File: src/rtl/gray_arb_pkg.sv
// Shared definitions for the gray-image memory arbiter: state encoding,
// default bus widths shared with the LBP engine, and small state helpers.
package gray_arb_pkg;

  // Bus widths: a 128x128 image of 8-bit gray pixels.
  localparam int ADDR_W_DEF = 14;
  localparam int DATA_W_DEF = 8;

  // Width of the burst counter. MAX_BURST-1 is truncated to this width.
  localparam int BURST_W = 8;

  // Arbiter state encoding.
  localparam logic [1:0] ST_WAIT_RDY = 2'd0;
  localparam logic [1:0] ST_IDLE     = 2'd1;
  localparam logic [1:0] ST_OWN0     = 2'd2;
  localparam logic [1:0] ST_OWN1     = 2'd3;

  typedef enum logic [1:0] {
    WAIT_RDY = ST_WAIT_RDY,
    IDLE     = ST_IDLE,
    OWN0     = ST_OWN0,
    OWN1     = ST_OWN1
  } arb_state_e;

  // True while one of the two requesters owns the memory port.
  function automatic logic is_owner_state(input arb_state_e s);
    return (s == OWN0) || (s == OWN1);
  endfunction

  // Ownership state for requester id (0 or 1).
  function automatic arb_state_e own_state(input logic id);
    return id ? OWN1 : OWN0;
  endfunction

endpackage

File: src/rtl/rr_pick2.sv
// Combinational 2-way round-robin selector. When both requesters ask at
// once, the one that did not own the port last time wins.
module rr_pick2 (
  input  logic req0,
  input  logic req1,
  input  logic last_owner,
  output logic winner,
  output logic valid
);

  // Pick a winner; a tie goes to the requester that is not last_owner.
  always_comb begin
    valid  = req0 | req1;
    winner = 1'b0;
    if (req0 && req1) begin
      winner = ~last_owner;
    end else if (req1) begin
      winner = 1'b1;
    end
  end

endmodule

File: src/rtl/gray_mem_arbiter.sv
// Shares the single gray-image memory port between two pixel-fetch
// engines. Round-robin with a grant lock: an owner keeps the port while it
// requests, but is forced to hand over after a bounded burst when the other
// engine is waiting. Memory reads are combinational, so data from the
// memory is passed straight back to both requesters.
module gray_mem_arbiter
  import gray_arb_pkg::*;
#(
  parameter int ADDR_W    = ADDR_W_DEF,
  parameter int DATA_W    = DATA_W_DEF,
  parameter int MAX_BURST = 9
) (
  input  logic              clk,
  input  logic              reset,
  input  logic              gray_ready,
  output logic              gray_req,
  output logic [ADDR_W-1:0] gray_addr,
  input  logic [DATA_W-1:0] gray_data,
  input  logic              r0_req,
  input  logic [ADDR_W-1:0] r0_addr,
  output logic              r0_gnt,
  output logic [DATA_W-1:0] r0_data,
  output logic              r0_ready,
  input  logic              r1_req,
  input  logic [ADDR_W-1:0] r1_addr,
  output logic              r1_gnt,
  output logic [DATA_W-1:0] r1_data,
  output logic              r1_ready,
  output logic              busy
);

  // Last granted-cycle count of a burst before a forced handoff, and the
  // saturation value of the counter.
  localparam logic [BURST_W-1:0] BURST_LAST = BURST_W'(MAX_BURST - 1);
  localparam logic [BURST_W-1:0] BURST_SAT  = BURST_W'(MAX_BURST);

  arb_state_e         state_q, state_d;
  logic               last_owner_q, last_owner_d;
  logic [BURST_W-1:0] burst_cnt_q, burst_cnt_d;
  logic               rdy_seen_q, rdy_seen_d;

  logic pick_winner;
  logic pick_valid;
  logic own_id;
  logic own_req;
  logic oth_req;

  rr_pick2 u_pick (
    .req0       (r0_req),
    .req1       (r1_req),
    .last_owner (last_owner_q),
    .winner     (pick_winner),
    .valid      (pick_valid)
  );

  // Current owner's request and the other requester's request; only
  // meaningful in the OWN states.
  assign own_id  = (state_q == OWN1);
  assign own_req = own_id ? r1_req : r0_req;
  assign oth_req = own_id ? r0_req : r1_req;

  // Next-state logic: ready bring-up, idle pick, burst counting and handoff.
  always_comb begin
    state_d      = state_q;
    last_owner_d = last_owner_q;
    burst_cnt_d  = burst_cnt_q;
    rdy_seen_d   = rdy_seen_q;
    case (state_q)
      WAIT_RDY: begin
        if (gray_ready) begin
          state_d    = IDLE;
          rdy_seen_d = 1'b1;
        end
      end
      IDLE: begin
        burst_cnt_d = '0;
        if (pick_valid) begin
          state_d = own_state(pick_winner);
        end
      end
      OWN0, OWN1: begin
        if (!own_req) begin
          // Voluntary release: pass to the waiting engine or go idle.
          last_owner_d = own_id;
          burst_cnt_d  = '0;
          state_d      = oth_req ? own_state(~own_id) : IDLE;
        end else if (oth_req && (burst_cnt_q >= BURST_LAST)) begin
          // Burst limit reached with the other engine waiting. A counter
          // that saturated during a solo burst also hands over at once.
          last_owner_d = own_id;
          burst_cnt_d  = '0;
          state_d      = own_state(~own_id);
        end else if (burst_cnt_q < BURST_SAT) begin
          burst_cnt_d = burst_cnt_q + 1'b1;
        end
      end
      default: begin
        state_d = WAIT_RDY;
      end
    endcase
  end

  // Port muxing: only the owner reaches the memory; all zero otherwise.
  always_comb begin
    r0_gnt    = 1'b0;
    r1_gnt    = 1'b0;
    gray_req  = 1'b0;
    gray_addr = '0;
    busy      = is_owner_state(state_q);
    case (state_q)
      OWN0: begin
        r0_gnt    = r0_req;
        gray_req  = r0_req;
        gray_addr = r0_addr;
      end
      OWN1: begin
        r1_gnt    = r1_req;
        gray_req  = r1_req;
        gray_addr = r1_addr;
      end
      default: begin
        gray_req  = 1'b0;
      end
    endcase
  end

  assign r0_data  = gray_data;
  assign r1_data  = gray_data;
  assign r0_ready = rdy_seen_q;
  assign r1_ready = rdy_seen_q;

  // State, ownership history, burst counter and ready flag registers.
  always_ff @(posedge clk or negedge reset) begin
    if (!reset) begin
      state_q      <= WAIT_RDY;
      last_owner_q <= 1'b1;
      burst_cnt_q  <= '0;
      rdy_seen_q   <= 1'b0;
    end else begin
      state_q      <= state_d;
      last_owner_q <= last_owner_d;
      burst_cnt_q  <= burst_cnt_d;
      rdy_seen_q   <= rdy_seen_d;
    end
  end

endmodule
File: config.mk
export PLATFORM = asap7
export DESIGN_NAME = gray_mem_arbiter
export DESIGN_NICKNAME = d
export VERILOG_FILES = /design/src/rtl/gray_arb_pkg.sv /design/src/rtl/rr_pick2.sv /design/src/rtl/gray_mem_arbiter.sv
export SDC_FILE = /design/constraint.sdc
export NUM_CORES = 1
export LEC_CHECK = 0
export ABC_AREA = 1
export BUFFER_PORTS_ARGS = -buffer_cell BUFx2_ASAP7_75t_R
export CAP_MARGIN = 0
export CORE_MARGIN = 2.5
export CORE_UTILIZATION = 40
export CORNER = WC
export CTS_BUF_LIST = BUFx16f_ASAP7_75t_R
export CTS_CLUSTER_DIAMETER = 30
export DETAILED_ROUTE_END_ITERATION = 16
export PLACE_DENSITY = 0.78
export SYNTH_ARGS = -nofsm -noshare
export SYNTH_HDL_FRONTEND = slang
export SYNTH_SLANG_ARGS = --single-unit
File: constraint.sdc
# times in ps, capacitances in fF
create_clock -name clk -period 380 [get_ports clk]
set_input_delay 76 -clock clk [delete_from_list [all_inputs] [get_ports clk]]
set_output_delay 76 -clock clk [all_outputs]
set_load 10 [all_outputs]
==> out/qor.log, run 1 <==
qor: sta.final_max_slew_viol_count 0
qor: floorplanning.initial_utilization 43.6%
qor: sta.period_share 103%
qor: floorplanning.floorplan_die_area 123 sq um
qor: clock_tree.cts.htree.levels 1
qor: final_layout.final_core_utilization 67.7%
qor: yosys.synth_area_leaders DFFASRHQNx1_ASAP7_75t_R 30%, AO22x1_ASAP7_75t_R 12%, BUFx2_ASAP7_75t_R 9.8%
qor: yosys.synthDominantCellAreaShare 30.4%
qor: worst_setup_path.reg_to_reg_slack_setup -8 ps
qor: power.power.ir.vdd_worst 3.99 mV
qor: routing.detailroute.via_count 1281
qor: worst_setup_path.r2r.worst_path.cells 9
qor: worst_setup_path.critical_path.reg2reg.endpoint burst_cnt_q[7]
qor: floorplanning.die_height 11.1 microns
qor: worst_setup_path.critical_path.endpoint gray_req
qor: sta.max_clock_freq 2560 MHz
qor: status.outcome complete, but fails checks
qor: global_routing.grt_pass1_wl 706 microns
qor: clock_tree.cts_tree built
qor: clock_tree.cts-buffers-inserted 3
qor: power.clkPwrFrac 17.5%
qor: yosys.postSynthCellCount 121
qor: yosys.average_cell_area_after_synthesis 0.124 sq um
qor: yosys.yosys-top-cells-count 20 x BUFx2_ASAP7_75t_R, 15 x INVx1_ASAP7_75t_R, 14 x AO22x1_ASAP7_75t_R, 14 x NAND2x1_ASAP7_75t_R, 12 x DFFASRHQNx1_ASAP7_75t_R
qor: yosys.area_leader_netlist DFFASRHQNx1_ASAP7_75t_R
qor: power.p_seq_share 10.6%
qor: floorplanning.ios 77
qor: yosys.yosysMostFrequentCell BUFx2_ASAP7_75t_R
qor: clock_tree.cts_hold_repair.buffers 0
qor: power.share_comb_of_total_power 71.8%
qor: power.power_density 14000 mW/mm^2
qor: global_routing.grt_total_ovfl 0
qor: final_layout.fin_nets 227
qor: routing.antenna_violating_nets_post_route 0
qor: yosys.synth_sequential_area_ratio 30.4%
qor: floorplanning.fp.coreArea 34.3 sq um
qor: sta.timing.clock.skew 1.60 ps
qor: sta.hold_viol_final 0
qor: routing.m3RoutedLength 175 microns
qor: yosys.synthFlopType DFFASRHQNx1_ASAP7_75t_R
qor: yosys.asyncSetResetFlopFracSynth 100%
qor: clock_tree.clk_pin_slew_worst_paths 12 ps
qor: routing.detail_route.wirelength 470 microns
qor: floorplanning.core.rowCount 21
qor: sta.timing.final.ws_setup -10.6 ps
qor: floorplanning.die_extent_in_x 11.1 microns
qor: routing.dr.first_iter.drc_count 37
qor: power.total_internal_power 0.000169 W
qor: placement.hpwlAfterDp 364 microns
qor: worst_setup_path.critPathCaptureType output pin
qor: worst_setup_path.crit_path_max_fanout 3
qor: final_layout.drive_above_1_share 60.0%
qor: yosys.synthesis.area 14.9 sq um
qor: worst_setup_path.crit_path_kind register to output pin
qor: global_routing.grt_util_all_layers 4.54%
qor: yosys.yosysWarningCount 1
qor: final_layout.antenna_cell_count 0
qor: clock_tree.clock_insertion_delay_at_the_later_pin_of_the_skew_report 49 ps
qor: worst_setup_path.critPathArrivalTime 315 ps
qor: worst_setup_path.critical_path_required 304 ps
qor: sta.total_negative_setup_slack -193 ps
qor: power.cellLeakagePower 302 nW
qor: global_routing.first_global_vias 1236
qor: routing.drc 0
qor: sta.rsz0062_at_grt yes
qor: worst_setup_path.critical_path.startpoint state_q[0]
qor: worst_setup_path.worst_r2r_startpoint state_q[0]
qor: power.swShare 48.0%
qor: routing.avgViaCountPerCell 5.64
qor: final_layout.area_delta_synth_final 55.4%
qor: yosys.count_of_different_cell_masters_after_synthesis 21
qor: job.cap_viol_max_count 0
qor: status.failing_checks negative setup slack
qor: sta.post_route_worst_hold_slack 35.2 ps
qor: sta.final.min_clock_period 391 ps
qor: clock_tree.cts.sinks 12
qor: final_layout.n_fill_cell 184
qor: sta.tightestPinTransition 89.3 ps
qor: yosys.yosys_register_bits 12
qor: placement.gp_routability_congestion 0.541
qor: routing.post_drt_wl_per_cell 2.07 microns
qor: sta.worst_slew_margin_rel 72.1%
qor: routing.dr_wl_m4 92 microns
qor: worst_setup_path.timing.critical_path.from_type register
qor: min_path.hold_path.class primary input to async pin
qor: sta.setup_violators_final 27
qor: routing.drt_pass1_iterations 2
qor: power.p_sw 0.000156 W
qor: global_routing.grt_max_degree 13
qor: clock_tree.clock_tree.root_cell BUFx16f_ASAP7_75t_R
qor: clock_tree.clk_path_buf_depth 2
qor: placement.numPortBuffers 52
qor: routing.route.layer.m2.wl 180 microns
[routing by layer]
metal,track usage [%],vias to the layer above
M7,0,-
M6,0.0490,0
M5,1.62,3
M4,3.67,32
M3,7.36,86
M2,9.85,671
M1,-,489
[stage by stage]
stage               area, sq um  worst slack, ps  power (W)  instances
global placement           19.5             1.55   0.000211        212
global route               23.2            -19.1   0.000335        227
detailed placement         19.5            -11.0   0.000213        212
CTS                        23.1            -13.0   0.000325        226
floorplan                  15.5            -20.8   0.000185        132
finish                     23.2            -10.6   0.000326        227
[power by group through the flow]
| stage | Sequential [W] | Clock [W] | Combinational, W |
|---|---|---|---|
| after floorplan | 0.0000364 | 0 | 0.000149 |
| after detailed placement | 0.0000375 | 0 | 0.000175 |
| final | 0.0000347 | 0.0000571 | 0.000234 |
| after CTS | 0.0000346 | 0.0000574 | 0.000234 |
| after global routing | 0.0000352 | 0.0000590 | 0.000241 |
| after global placement | 0.0000369 | 0 | 0.000174 |
[worst min-delay path by stage]
stage          depth (start not counted)  slack (ps)  startpoint             end
4_1_cts                                1          36       reset  burst_cnt_q[0]
2_1_floorplan                          0          33       reset    last_owner_q
3_5_place_dp                           1          89       reset  burst_cnt_q[3]
6_report                               1          35       reset  burst_cnt_q[0]
5_1_grt                                1          36       reset  burst_cnt_q[5]
3_3_place_gp                           1          89       reset  burst_cnt_q[5]
[state kept, by name, summed over array words and instances (netlist names)]
| name | flops |
|---|---|
| burst_cnt_q | 8 |
| r0_ready | 1 |
| state_q | 2 |
| last_owner_q | 1 |
[kinds of logic (layout without fill, tap and decap cells)]
family,after synthesis,in the layout,share of synthesized area [%]
buf+inv,38,90,16.5
simple gates,36,37,25.1
compound gates,32,32,25.6
flops,12,12,30.4
xor+xnor,2,2,2.15
other cells,1,12,0.293
[layout by cell type, fill, tap and decap left out, types with 6 or more instances in the layout]
master                   Yosys  layout
AO22x2_ASAP7_75t_R           0      14
BUFx2_ASAP7_75t_R           20      44
BUFx6f_ASAP7_75t_R           2      21
DFFASRHQNx1_ASAP7_75t_R     12      12
INVx1_ASAP7_75t_R           15      13
NAND2x1_ASAP7_75t_R         14      12
NAND2x2_ASAP7_75t_R          4       6
NOR2x1_ASAP7_75t_R           8       7
OAI21x1_ASAP7_75t_R         10      10
TIEHIx1_ASAP7_75t_R          1      12
[critical path, cell delays in order (launching register included)]
cell and delay [ps]:
DFFASRHQNx1_ASAP7_75t_R 85, BUFx3_ASAP7_75t_R 37, NOR2x2_ASAP7_75t_R 23, NAND2x2_ASAP7_75t_R 27, INVx2_ASAP7_75t_R 15, AO21x2_ASAP7_75t_R 40, BUFx6f_ASAP7_75t_R 35
[area by class of cell]
class / count / area [sq um] / area share (%)
sequential: 12 / 4.55 / 19.6
timing repair buffer: 70 / 6.71 / 28.9
inverter: 16 / 0.773 / 3.33
tie: 12 / 0.525 / 2.26
tap: 42 / 1.22 / 5.27
clock buffer: 3 / 0.962 / 4.14
multi-input combinational: 71 / 8.43 / 36.3
clock inverter: 1 / 0.0583 / 0.251
[repair_timing]
action / in CTS / in global routing
setup buffers: 8 / 1
gates resized for setup: 75 / 0
pin swaps: 21 / 3
setup endpoints to repair: 19 / 27
cloned: 3 / 0
No activity file was read; power rests on OpenSTA's default activity.
==> run 2: changes to the inputs <==
--- a/config.mk
+++ b/config.mk
@@ -5,7 +5,7 @@
 export SDC_FILE = /design/constraint.sdc
 export NUM_CORES = 1
 export LEC_CHECK = 0
-export ABC_AREA = 1
+export ABC_AREA = 0
 export BUFFER_PORTS_ARGS = -buffer_cell BUFx2_ASAP7_75t_R
 export CAP_MARGIN = 0
 export CORE_MARGIN = 2.5
==> run 2 against run 1 <==
Against the previous run: the flow still finishes with violations (negative setup slack); cell count grew 3.1%; global-route usage increased by 0.074 points; routed wire length rose by 3.0%; sequential power up 7.2%; sequential share of layout area decreased by 1.7 points; register-to-register slack gained 9.9 ps; synthesized cell count grew 9.1%; clock power about the same; final area grew 9.3%; die area grew 1.3%.
==> out/qor.log, run 2 <==
qor: floorplanning.ios 77 [unchanged]
qor: job.cap_viol_max_count 0 [unchanged]
qor: placement.gp_routability_congestion 0.502 [-7.1%]
qor: final_layout.biggestRegsByFlops burst_cnt_q (8), state_q (2)
qor: min_path.hold_path.class primary input to async pin
qor: clock_tree.clk_pin_slew_worst_paths 12 ps [about the same]
qor: yosys.synthDominantCellAreaShare 29.7% [-0.70 points]
qor: sta.final.min_clock_period 421 ps [+30.0 ps]
qor: worst_setup_path.worst_r2r_startpoint state_q[0]
qor: clock_tree.clock_tree.root_cell BUFx16f_ASAP7_75t_R
qor: status.outcome complete, but fails checks
qor: clock_tree.cts.sinks 12 [unchanged]
qor: power.total_internal_power 0.000206 W [+22%]
qor: final_layout.fin_nets 232 [+2.2%]
qor: sta.tightestPinTransition 89.7 ps [+0.396 ps]
qor: floorplanning.core.rowCount 22 [+4.8%]
qor: routing.drt_pass1_iterations 3 [+1]
qor: routing.dr.first_iter.drc_count 38 [+2.7%]
qor: worst_setup_path.timing.critical_path.from_type register
qor: clock_tree.cts_tree built
qor: final_layout.antenna_cell_count 0 [unchanged]
qor: routing.route.layer.m2.wl 143 microns [-21%]
qor: final_layout.largest_register_by_flop_count burst_cnt_q
qor: final_layout.final_core_utilization 70.0% [+2.3 points]
qor: worst_setup_path.crit_path_kind register to output pin
qor: global_routing.first_global_vias 1364 [+10%]
qor: worst_setup_path.critPathCaptureType output pin
qor: clock_tree.cts.htree.levels 1 [unchanged]
qor: floorplanning.initial_utilization 42.2% [-1.4 points]
qor: routing.dr_wl_m4 48 microns [-48%]
qor: worst_setup_path.critPathArrivalTime 345 ps [+30 ps]
qor: floorplanning.die_height 11.2 microns [+0.64%]
qor: clock_tree.cts-buffers-inserted 3 [unchanged]
qor: sta.worst_slew_margin_rel 72.0% [-0.12 points]
qor: power.p_sw 0.000151 W [-3.5%]
qor: sta.timing.clock.skew 1.80 ps [+0.208 ps]
qor: worst_setup_path.crit_path_max_fanout 7 [+4]
qor: final_layout.area_delta_synth_final 66.0%
qor: clock_tree.cts_hold_repair.buffers 0 [unchanged]
qor: floorplanning.fp.coreArea 36.2 sq um [+5.7%]
qor: yosys.synth_sequential_area_ratio 29.7% [-0.70 points]
qor: routing.detail_route.wirelength 484 microns [+3.0%]
qor: power.cellLeakagePower 370 nW [+22%]
qor: sta.total_negative_setup_slack -508 ps [-315 ps]
qor: global_routing.grt_util_all_layers 4.61% [+0.074 points]
qor: yosys.yosysWarningCount 1 [unchanged]
qor: routing.drc 0 [unchanged]
qor: placement.numPortBuffers 52 [unchanged]
qor: final_layout.drive_above_1_share 62.6% [+2.6 points]
qor: sta.rsz0062_at_grt yes
qor: yosys.synthFlopType DFFASRHQNx1_ASAP7_75t_R
qor: routing.m3RoutedLength 223 microns [+27%]
qor: routing.post_drt_wl_per_cell 2.07 microns [-0.10%]
qor: global_routing.grt_total_ovfl 0 [unchanged]
qor: yosys.asyncSetResetFlopFracSynth 100% [unchanged]
qor: power.power.ir.vdd_worst 4.55 mV [+14%]
qor: sta.max_clock_freq 2380 MHz [-7.1%]
qor: floorplanning.die_extent_in_x 11.2 microns [+0.64%]
qor: sta.final_max_slew_viol_count 0 [unchanged]
qor: final_layout.largest_register_ffs 8 [unchanged]
qor: sta.timing.final.ws_setup -40.6 ps [-30.0 ps]
qor: final_layout.commonest_non_fill_non_tap_cells_in_the_layout 40 x BUFx2_ASAP7_75t_R, 20 x AO21x1_ASAP7_75t_R, 19 x AND2x4_ASAP7_75t_R
qor: sta.period_share 111% [+7.9 points]
qor: yosys.synth_area_leaders DFFASRHQNx1_ASAP7_75t_R 30%, AND2x2_ASAP7_75t_R 19%, AO21x1_ASAP7_75t_R 11%
qor: status.failing_checks negative setup slack
qor: yosys.count_of_different_cell_masters_after_synthesis 24 [+14%]
qor: power.clkPwrFrac 16.0% [-1.5 points]
qor: routing.avgViaCountPerCell 5.97 [+5.9%]
qor: yosys.yosys-top-cells-count 33 x AND2x2_ASAP7_75t_R, 20 x AO21x1_ASAP7_75t_R, 20 x BUFx2_ASAP7_75t_R
qor: routing.antenna_violating_nets_post_route 0 [unchanged]
qor: global_routing.grt_pass1_wl 704 microns [-0.28%]
qor: placement.hpwlAfterDp 373 microns [+2.5%]
qor: global_routing.grt_max_degree 13 [unchanged]
qor: yosys.postSynthCellCount 132 [+9.1%]
qor: routing.detailroute.via_count 1398 [+9.1%]
qor: power.share_comb_of_total_power 73.6% [+1.8 points]
qor: worst_setup_path.critical_path_required 304 ps [about the same]
qor: yosys.average_cell_area_after_synthesis 0.116 sq um [-6.2%]
qor: floorplanning.floorplan_die_area 125 sq um [+1.3%]
qor: clock_tree.clk_path_buf_depth 2 [unchanged]
qor: yosys.yosys_register_bits 12 [unchanged]
qor: power.p_seq_share 10.4% [-0.2 points]
qor: yosys.area_leader_netlist DFFASRHQNx1_ASAP7_75t_R
qor: sta.setup_violators_final 16 [-41%]
qor: worst_setup_path.critical_path.startpoint state_q[0]
qor: power.swShare 42.3% [-5.7 points]
qor: final_layout.final_common_cell BUFx2_ASAP7_75t_R
qor: power.power_density 14100 mW/mm^2 [+0.25%]
qor: sta.hold_viol_final 0 [unchanged]
qor: clock_tree.clock_insertion_delay_at_the_later_pin_of_the_skew_report 49 ps [about the same]
qor: yosys.synthesis.area 15.3 sq um [+2.3%]
qor: yosys.yosysMostFrequentCell AND2x2_ASAP7_75t_R
## run 2: cell count changes in the layout (fill, tap and decap cells not counted), sizes merged, moves of 4 or more
cell | previous run | this run
BUF | 73 | 69
INV | 17 | 10
NAND2 | 18 | 3
NOR2 | 10 | 5
AND2 | 6 | 33
OAI21 | 10 | 2
AO21 | 3 | 20
AO22 | 14 | 1
## run 2: per-layer routing
metal	global-route usage, %	vias up
M7	0	-
M6	0.0497	0
M5	3.89	3
M4	2.62	56
M3	8.79	92
M2	7.52	717
M1	-	530
## run 2: path summary, 6_finish.rpt
| check | to | slack (ps) | cells after the start |
|---|---|---|---|
| max reg2reg | state_q[0] | 2 | 6 |
| max in group asynchronous | last_owner_q | 295 | 1 |
| max | gray_addr[7] | -41 | 5 |
| min in group clk | r0_ready | 64 | 2 |
| min reg2reg | burst_cnt_q[7] | 89 | 1 |
| min | r0_ready | 34 | 1 |
## run 2: cells by family after synthesis
group                  Yosys count  synth area share (%)
flip-flops                      12                  29.7
other                            1                 0.286
AO/OA/AOI/OAI                   36                  24.0
AND/OR/NAND/NOR                 51                  31.6
buffers and inverters           32                  14.3
## run 2: metrics by stage
stage	instance area (sq um)	cells	worst slack (ps)	total power, W	hold WS (ps)
2_1_floorplan	16.5	143	2.12	0.000210	33.2
3_3_place_gp	20.6	225	6.81	0.000230	88.0
3_5_place_dp	20.6	225	0.926	0.000233	89.5
4_1_cts	24.7	233	-34.1	0.000349	36.4
5_1_grt	25.4	234	-46.7	0.000367	36.1
6_report	25.4	234	-40.6	0.000357	34.3
## run 2: power by group through the flow
stage / combinational [W] / sequential [W] / clock, W
floorplan: 0.000174 / 0.0000363 / 0
global placement: 0.000193 / 0.0000368 / 0
detailed placement: 0.000196 / 0.0000369 / 0
CTS: 0.000255 / 0.0000368 / 0.0000573
global route: 0.000270 / 0.0000375 / 0.0000595
finish: 0.000263 / 0.0000372 / 0.0000570
## run 2: worst max-delay path, stage by stage (launching register included)
cell	delay, ps
DFFASRHQNx1_ASAP7_75t_R	110
BUFx3_ASAP7_75t_R	51
AND2x2_ASAP7_75t_R	35
AO21x1_ASAP7_75t_R	37
AND2x4_ASAP7_75t_R	32
BUFx12f_ASAP7_75t_R	29
## run 2: final cells by class
| type | count | area [sq um] |
|---|---|---|
| clock buffer | 3 | 0.962 |
| clock inverter | 1 | 0.0583 |
| fill | 161 | 10.9 |
| inverter | 9 | 0.408 |
| multi-input combinational | 87 | 9.93 |
| sequential | 12 | 4.55 |
| tap | 44 | 1.28 |
| tie | 12 | 0.525 |
| timing repair buffer | 66 | 7.67 |
## run 2: repair_timing
| action | in CTS | in global routing |
|---|---|---|
| hold endpoints to repair | 0 | 0 |
| setup buffers | 3 | 1 |
| setup endpoints to repair | 18 | 24 |
| pin swaps | 7 | 8 |
| gates cloned | 1 | 0 |
| gates resized for setup | 68 | 11 |
==> run 3: changes to the inputs <==
==> constraint.sdc (replaced) <==
# times in ps, capacitances in fF
create_clock -name clk -period 380 [get_ports clk]
set_input_delay 38 -clock clk [delete_from_list [all_inputs] [get_ports clk]]
set_output_delay 38 -clock clk [all_outputs]
set_load 10 [all_outputs]
==> run 3 against run 2 <==
Against the previous run: the flow still finishes with violations (negative setup slack); maximum frequency grew 10%; sequential share of layout area grew 2.6 points; clock power shrank 1%; total power shrank 16%; global-route usage shrank 0.34 points; final area shrank 13%; register-to-register slack gained 4 ps; die area is the same; via count shrank 2.9%; clock skew shrank 0.42 ps; setup slack gained 39 ps; count of clock-buffer cells in the layout is the same; critical endpoint is now gray_addr[2]; largest cell class unchanged.
==> out/qor.log, run 3 (same netlist as run 2, synthesis figures left out) <==
qor: placement.dpl_worst_slack 13.5 ps [+12.5 ps]
qor: global_routing.grt_util_all_layers 4.27% [-0.34 points]
qor: final_layout.final_core_utilization 61.1% [-9.0 points]
qor: sta.tightestPinTransition 87.4 ps [-2.36 ps]
qor: power.p_sw 0.000136 W [-10%]
qor: final_layout.stdcell_area 22.1 sq um [-13%]
qor: sta.hold_viol_final 0 [unchanged]
qor: power.p_seq_share 12.5% [+2.1 points]
qor: floorplanning.floorplan_die_area 125 sq um [unchanged]
qor: worst_setup_path.r2r.worst_path.cells 5 [-1]
qor: clock_tree.clock_insertion_delay_at_the_later_pin_of_the_skew_report 49 ps [about the same]
qor: worst_setup_path.critPathCaptureType output pin
qor: floorplanning.die_height 11.2 microns [unchanged]
qor: status.outcome complete, but fails checks
qor: routing.drc 0 [unchanged]
qor: worst_setup_path.crit_path_cell_trace BUFx6f -> AND2x2 -> AO21x1 -> AND2x2 -> BUFx6f
qor: sta.rsz0062_at_grt yes
qor: clock_tree.cts-buffers-inserted 3 [unchanged]
qor: placement.hpwlAfterDp 375 microns [+0.56%]
qor: clock_tree.clock_tree.root_cell BUFx16f_ASAP7_75t_R
qor: routing.dr_wl_m4 71 microns [+48%]
qor: power.cellLeakagePower 283 nW [-23%]
qor: worst_setup_path.critPathArrivalTime 344 ps [about the same]
qor: routing.detailroute.via_count 1358 [-2.9%]
qor: clock_tree.clk_path_buf_depth 2 [unchanged]
qor: power.share_comb_of_total_power 68.9% [-4.7 points]
qor: worst_setup_path.critical_path.startpoint state_q[0]
qor: final_layout.largest_register_ffs 8 [unchanged]
qor: final_layout.area_delta_synth_final 44.7%
qor: final_layout.biggestRegsByFlops burst_cnt_q (8), state_q (2)
qor: final_layout.commonest_non_fill_non_tap_cells_in_the_layout 43 x BUFx2_ASAP7_75t_R, 33 x AND2x2_ASAP7_75t_R, 20 x AO21x1_ASAP7_75t_R
qor: sta.timing.final.ws_setup -2.10 ps [+38.5 ps]
qor: clock_tree.clk_pin_slew_worst_paths 12 ps [about the same]
qor: global_routing.first_global_vias 1255 [-8.0%]
qor: clock_tree.cts.sinks 12 [unchanged]
qor: sta.final.min_clock_period 382 ps [-38.5 ps]
qor: power.power.ir.vdd_worst 4.30 mV [-5.6%]
qor: floorplanning.core.rowCount 22 [unchanged]
qor: sta.final_max_slew_viol_count 0 [unchanged]
qor: routing.post_drt_wl_per_cell 1.97 microns [-5.0%]
qor: global_routing.grt_pass1_wl 674 microns [-4.3%]
qor: placement.detailed_place.area 19.6 sq um [-4.9%]
qor: routing.route.layer.m2.wl 154 microns [+7.7%]
qor: final_layout.n_fill_cell 185 [+15%]
qor: global_routing.grt_total_ovfl 0 [unchanged]
qor: worst_setup_path.worst_path_dominant_cell_family flip-flops
qor: worst_setup_path.critical_path.reg2reg.endpoint burst_cnt_q[1]
qor: routing.m3RoutedLength 184 microns [-17%]
qor: sta.setup_violators_final 5 [-11]
qor: job.cap_viol_max_count 0 [unchanged]
qor: worst_setup_path.path_buf_inv 2 [unchanged]
qor: worst_setup_path.worst_path_largest_cell_delay 112 ps [+2 ps]
qor: clock_tree.cts_tree built
qor: power.clkPwrFrac 18.7% [+2.7 points]
qor: worst_setup_path.critical_path.endpoint gray_addr[2]
qor: status.failing_checks negative setup slack
qor: floorplanning.initial_utilization 42.2% [unchanged]
qor: worst_setup_path.cpMaxStageDelayCell DFFASRHQNx1_ASAP7_75t_R
qor: floorplanning.die_extent_in_x 11.2 microns [unchanged]
qor: global_routing.grt_max_degree 19 [+6]
qor: placement.numPortBuffers 52 [unchanged]
qor: clock_tree.cts.htree.levels 1 [unchanged]
qor: floorplanning.fp.coreArea 36.2 sq um [unchanged]
qor: placement.gp_routability_congestion 0.543 [+8.1%]
qor: floorplanning.ios 77 [unchanged]
qor: worst_setup_path.timing.critical_path.from_type register
qor: power.total_internal_power 0.000165 W [-20%]
qor: worst_setup_path.crit_path_kind register to output pin
qor: worst_setup_path.reg_to_reg_slack_setup 6 ps [+4 ps]
qor: worst_setup_path.crit_path_max_fanout 13 [+6]
qor: worst_setup_path.timing.critical_path.depth 5 [unchanged]
qor: routing.drt_pass1_iterations 3 [unchanged]
qor: sta.worst_slew_margin_rel 72.7% [+0.74 points]
qor: power.total_power 0.000301 W [-16%]
qor: sta.timing.clock.skew 1.38 ps [-0.420 ps]
qor: sta.period_share 101% [-10 points]
qor: final_layout.largest_register_by_flop_count burst_cnt_q
qor: worst_setup_path.critical_path_required 342 ps [+38 ps]
qor: routing.detail_route.wirelength 452 microns [-6.6%]
qor: final_layout.antenna_cell_count 0 [unchanged]
qor: final_layout.drive_above_1_share 60.8% [-1.9 points]
qor: routing.dr.first_iter.drc_count 57 [+50%]
qor: routing.avgViaCountPerCell 5.90 [-1.2%]
qor: worst_setup_path.worst_r2r_startpoint state_q[0]
qor: power.power_density 13600 mW/mm^2 [-3.3%]
qor: final_layout.final_common_cell BUFx2_ASAP7_75t_R
qor: sta.max_clock_freq 2620 MHz [+10%]
qor: routing.antenna_violating_nets_post_route 0 [unchanged]
qor: power.swShare 45.2% [+2.9 points]
qor: min_path.hold_path.class primary input to async pin
qor: final_layout.fin_nets 228 [-1.7%]
run 3: repair_timing:
item / CTS / global route
hold buffers: 1 / 0
gates cloned: 0 / 0
resized for setup: 45 / 4
setup endpoints to repair: 15 / 17
hold endpoints to repair: 11 / 0
setup buffers: 0 / 3
run 3: layout make-up:
cell class	instances	area, sq um	area share, %
Multi-Input combinational cell	87	8.59	38.8
Tap cell	44	1.28	5.80
Inverter	9	0.408	1.84
Sequential cell	12	4.55	20.6
Timing Repair Buffer	62	5.76	26.0
Clock buffer	3	0.962	4.35
Tie cell	12	0.525	2.37
Clock inverter	1	0.0583	0.264
run 3: worst min path at each step:
stage | start | endpoint | cells past startpoint
after CTS | reset | r0_ready | 2
after floorplan | reset | last_owner_q | 0
after global placement | reset | burst_cnt_q[1] | 1
after global routing | reset | burst_cnt_q[1] | 2
final | reset | r0_ready | 2
after detailed placement | reset | r0_ready | 1
run 3: power by group through the flow:
stage	registers (W)	logic (W)	clock network [W]
after global routing	0.0000381	0.000214	0.0000584
after global placement	0.0000373	0.000176	0
after detailed placement	0.0000376	0.000178	0
final	0.0000375	0.000207	0.0000562
after CTS	0.0000377	0.000202	0.0000569
after floorplan	0.0000363	0.000163	0
run 3: per-stage QoR:
stage / hold WS [ps] / cells / TNS (ps)
3_5_place_dp: 51.8 / 222 / 0
3_3_place_gp: 51.2 / 222 / 0
6_report: 20.7 / 230 / -4.96
2_1_floorplan: -4.84 / 143 / 0
5_1_grt: 23.3 / 230 / -124
4_1_cts: 20.7 / 227 / -7.24
run 3: routing by layer:
| layer | GRT usage (%) | vias to the layer above | part of all wire, % |
|---|---|---|---|
| M1 | - | 522 | - |
| M2 | 8.51 | 692 | 34 |
| M3 | 7.14 | 99 | 41 |
| M4 | 3.33 | 42 | 16 |
| M5 | 2.21 | 3 | 9.1 |
| M6 | 0.0497 | 0 | 0 |
| M7 | 0 | - | 0 |
run 3: worst reg2reg max path, stage by stage (launching register included):
cell	delay, ps
DFFASRHQNx1_ASAP7_75t_R	112
BUFx3_ASAP7_75t_R	51
NOR2x1_ASAP7_75t_R	22
AO22x2_ASAP7_75t_R	58
AND5x1_ASAP7_75t_R	67
AO221x1_ASAP7_75t_R	32
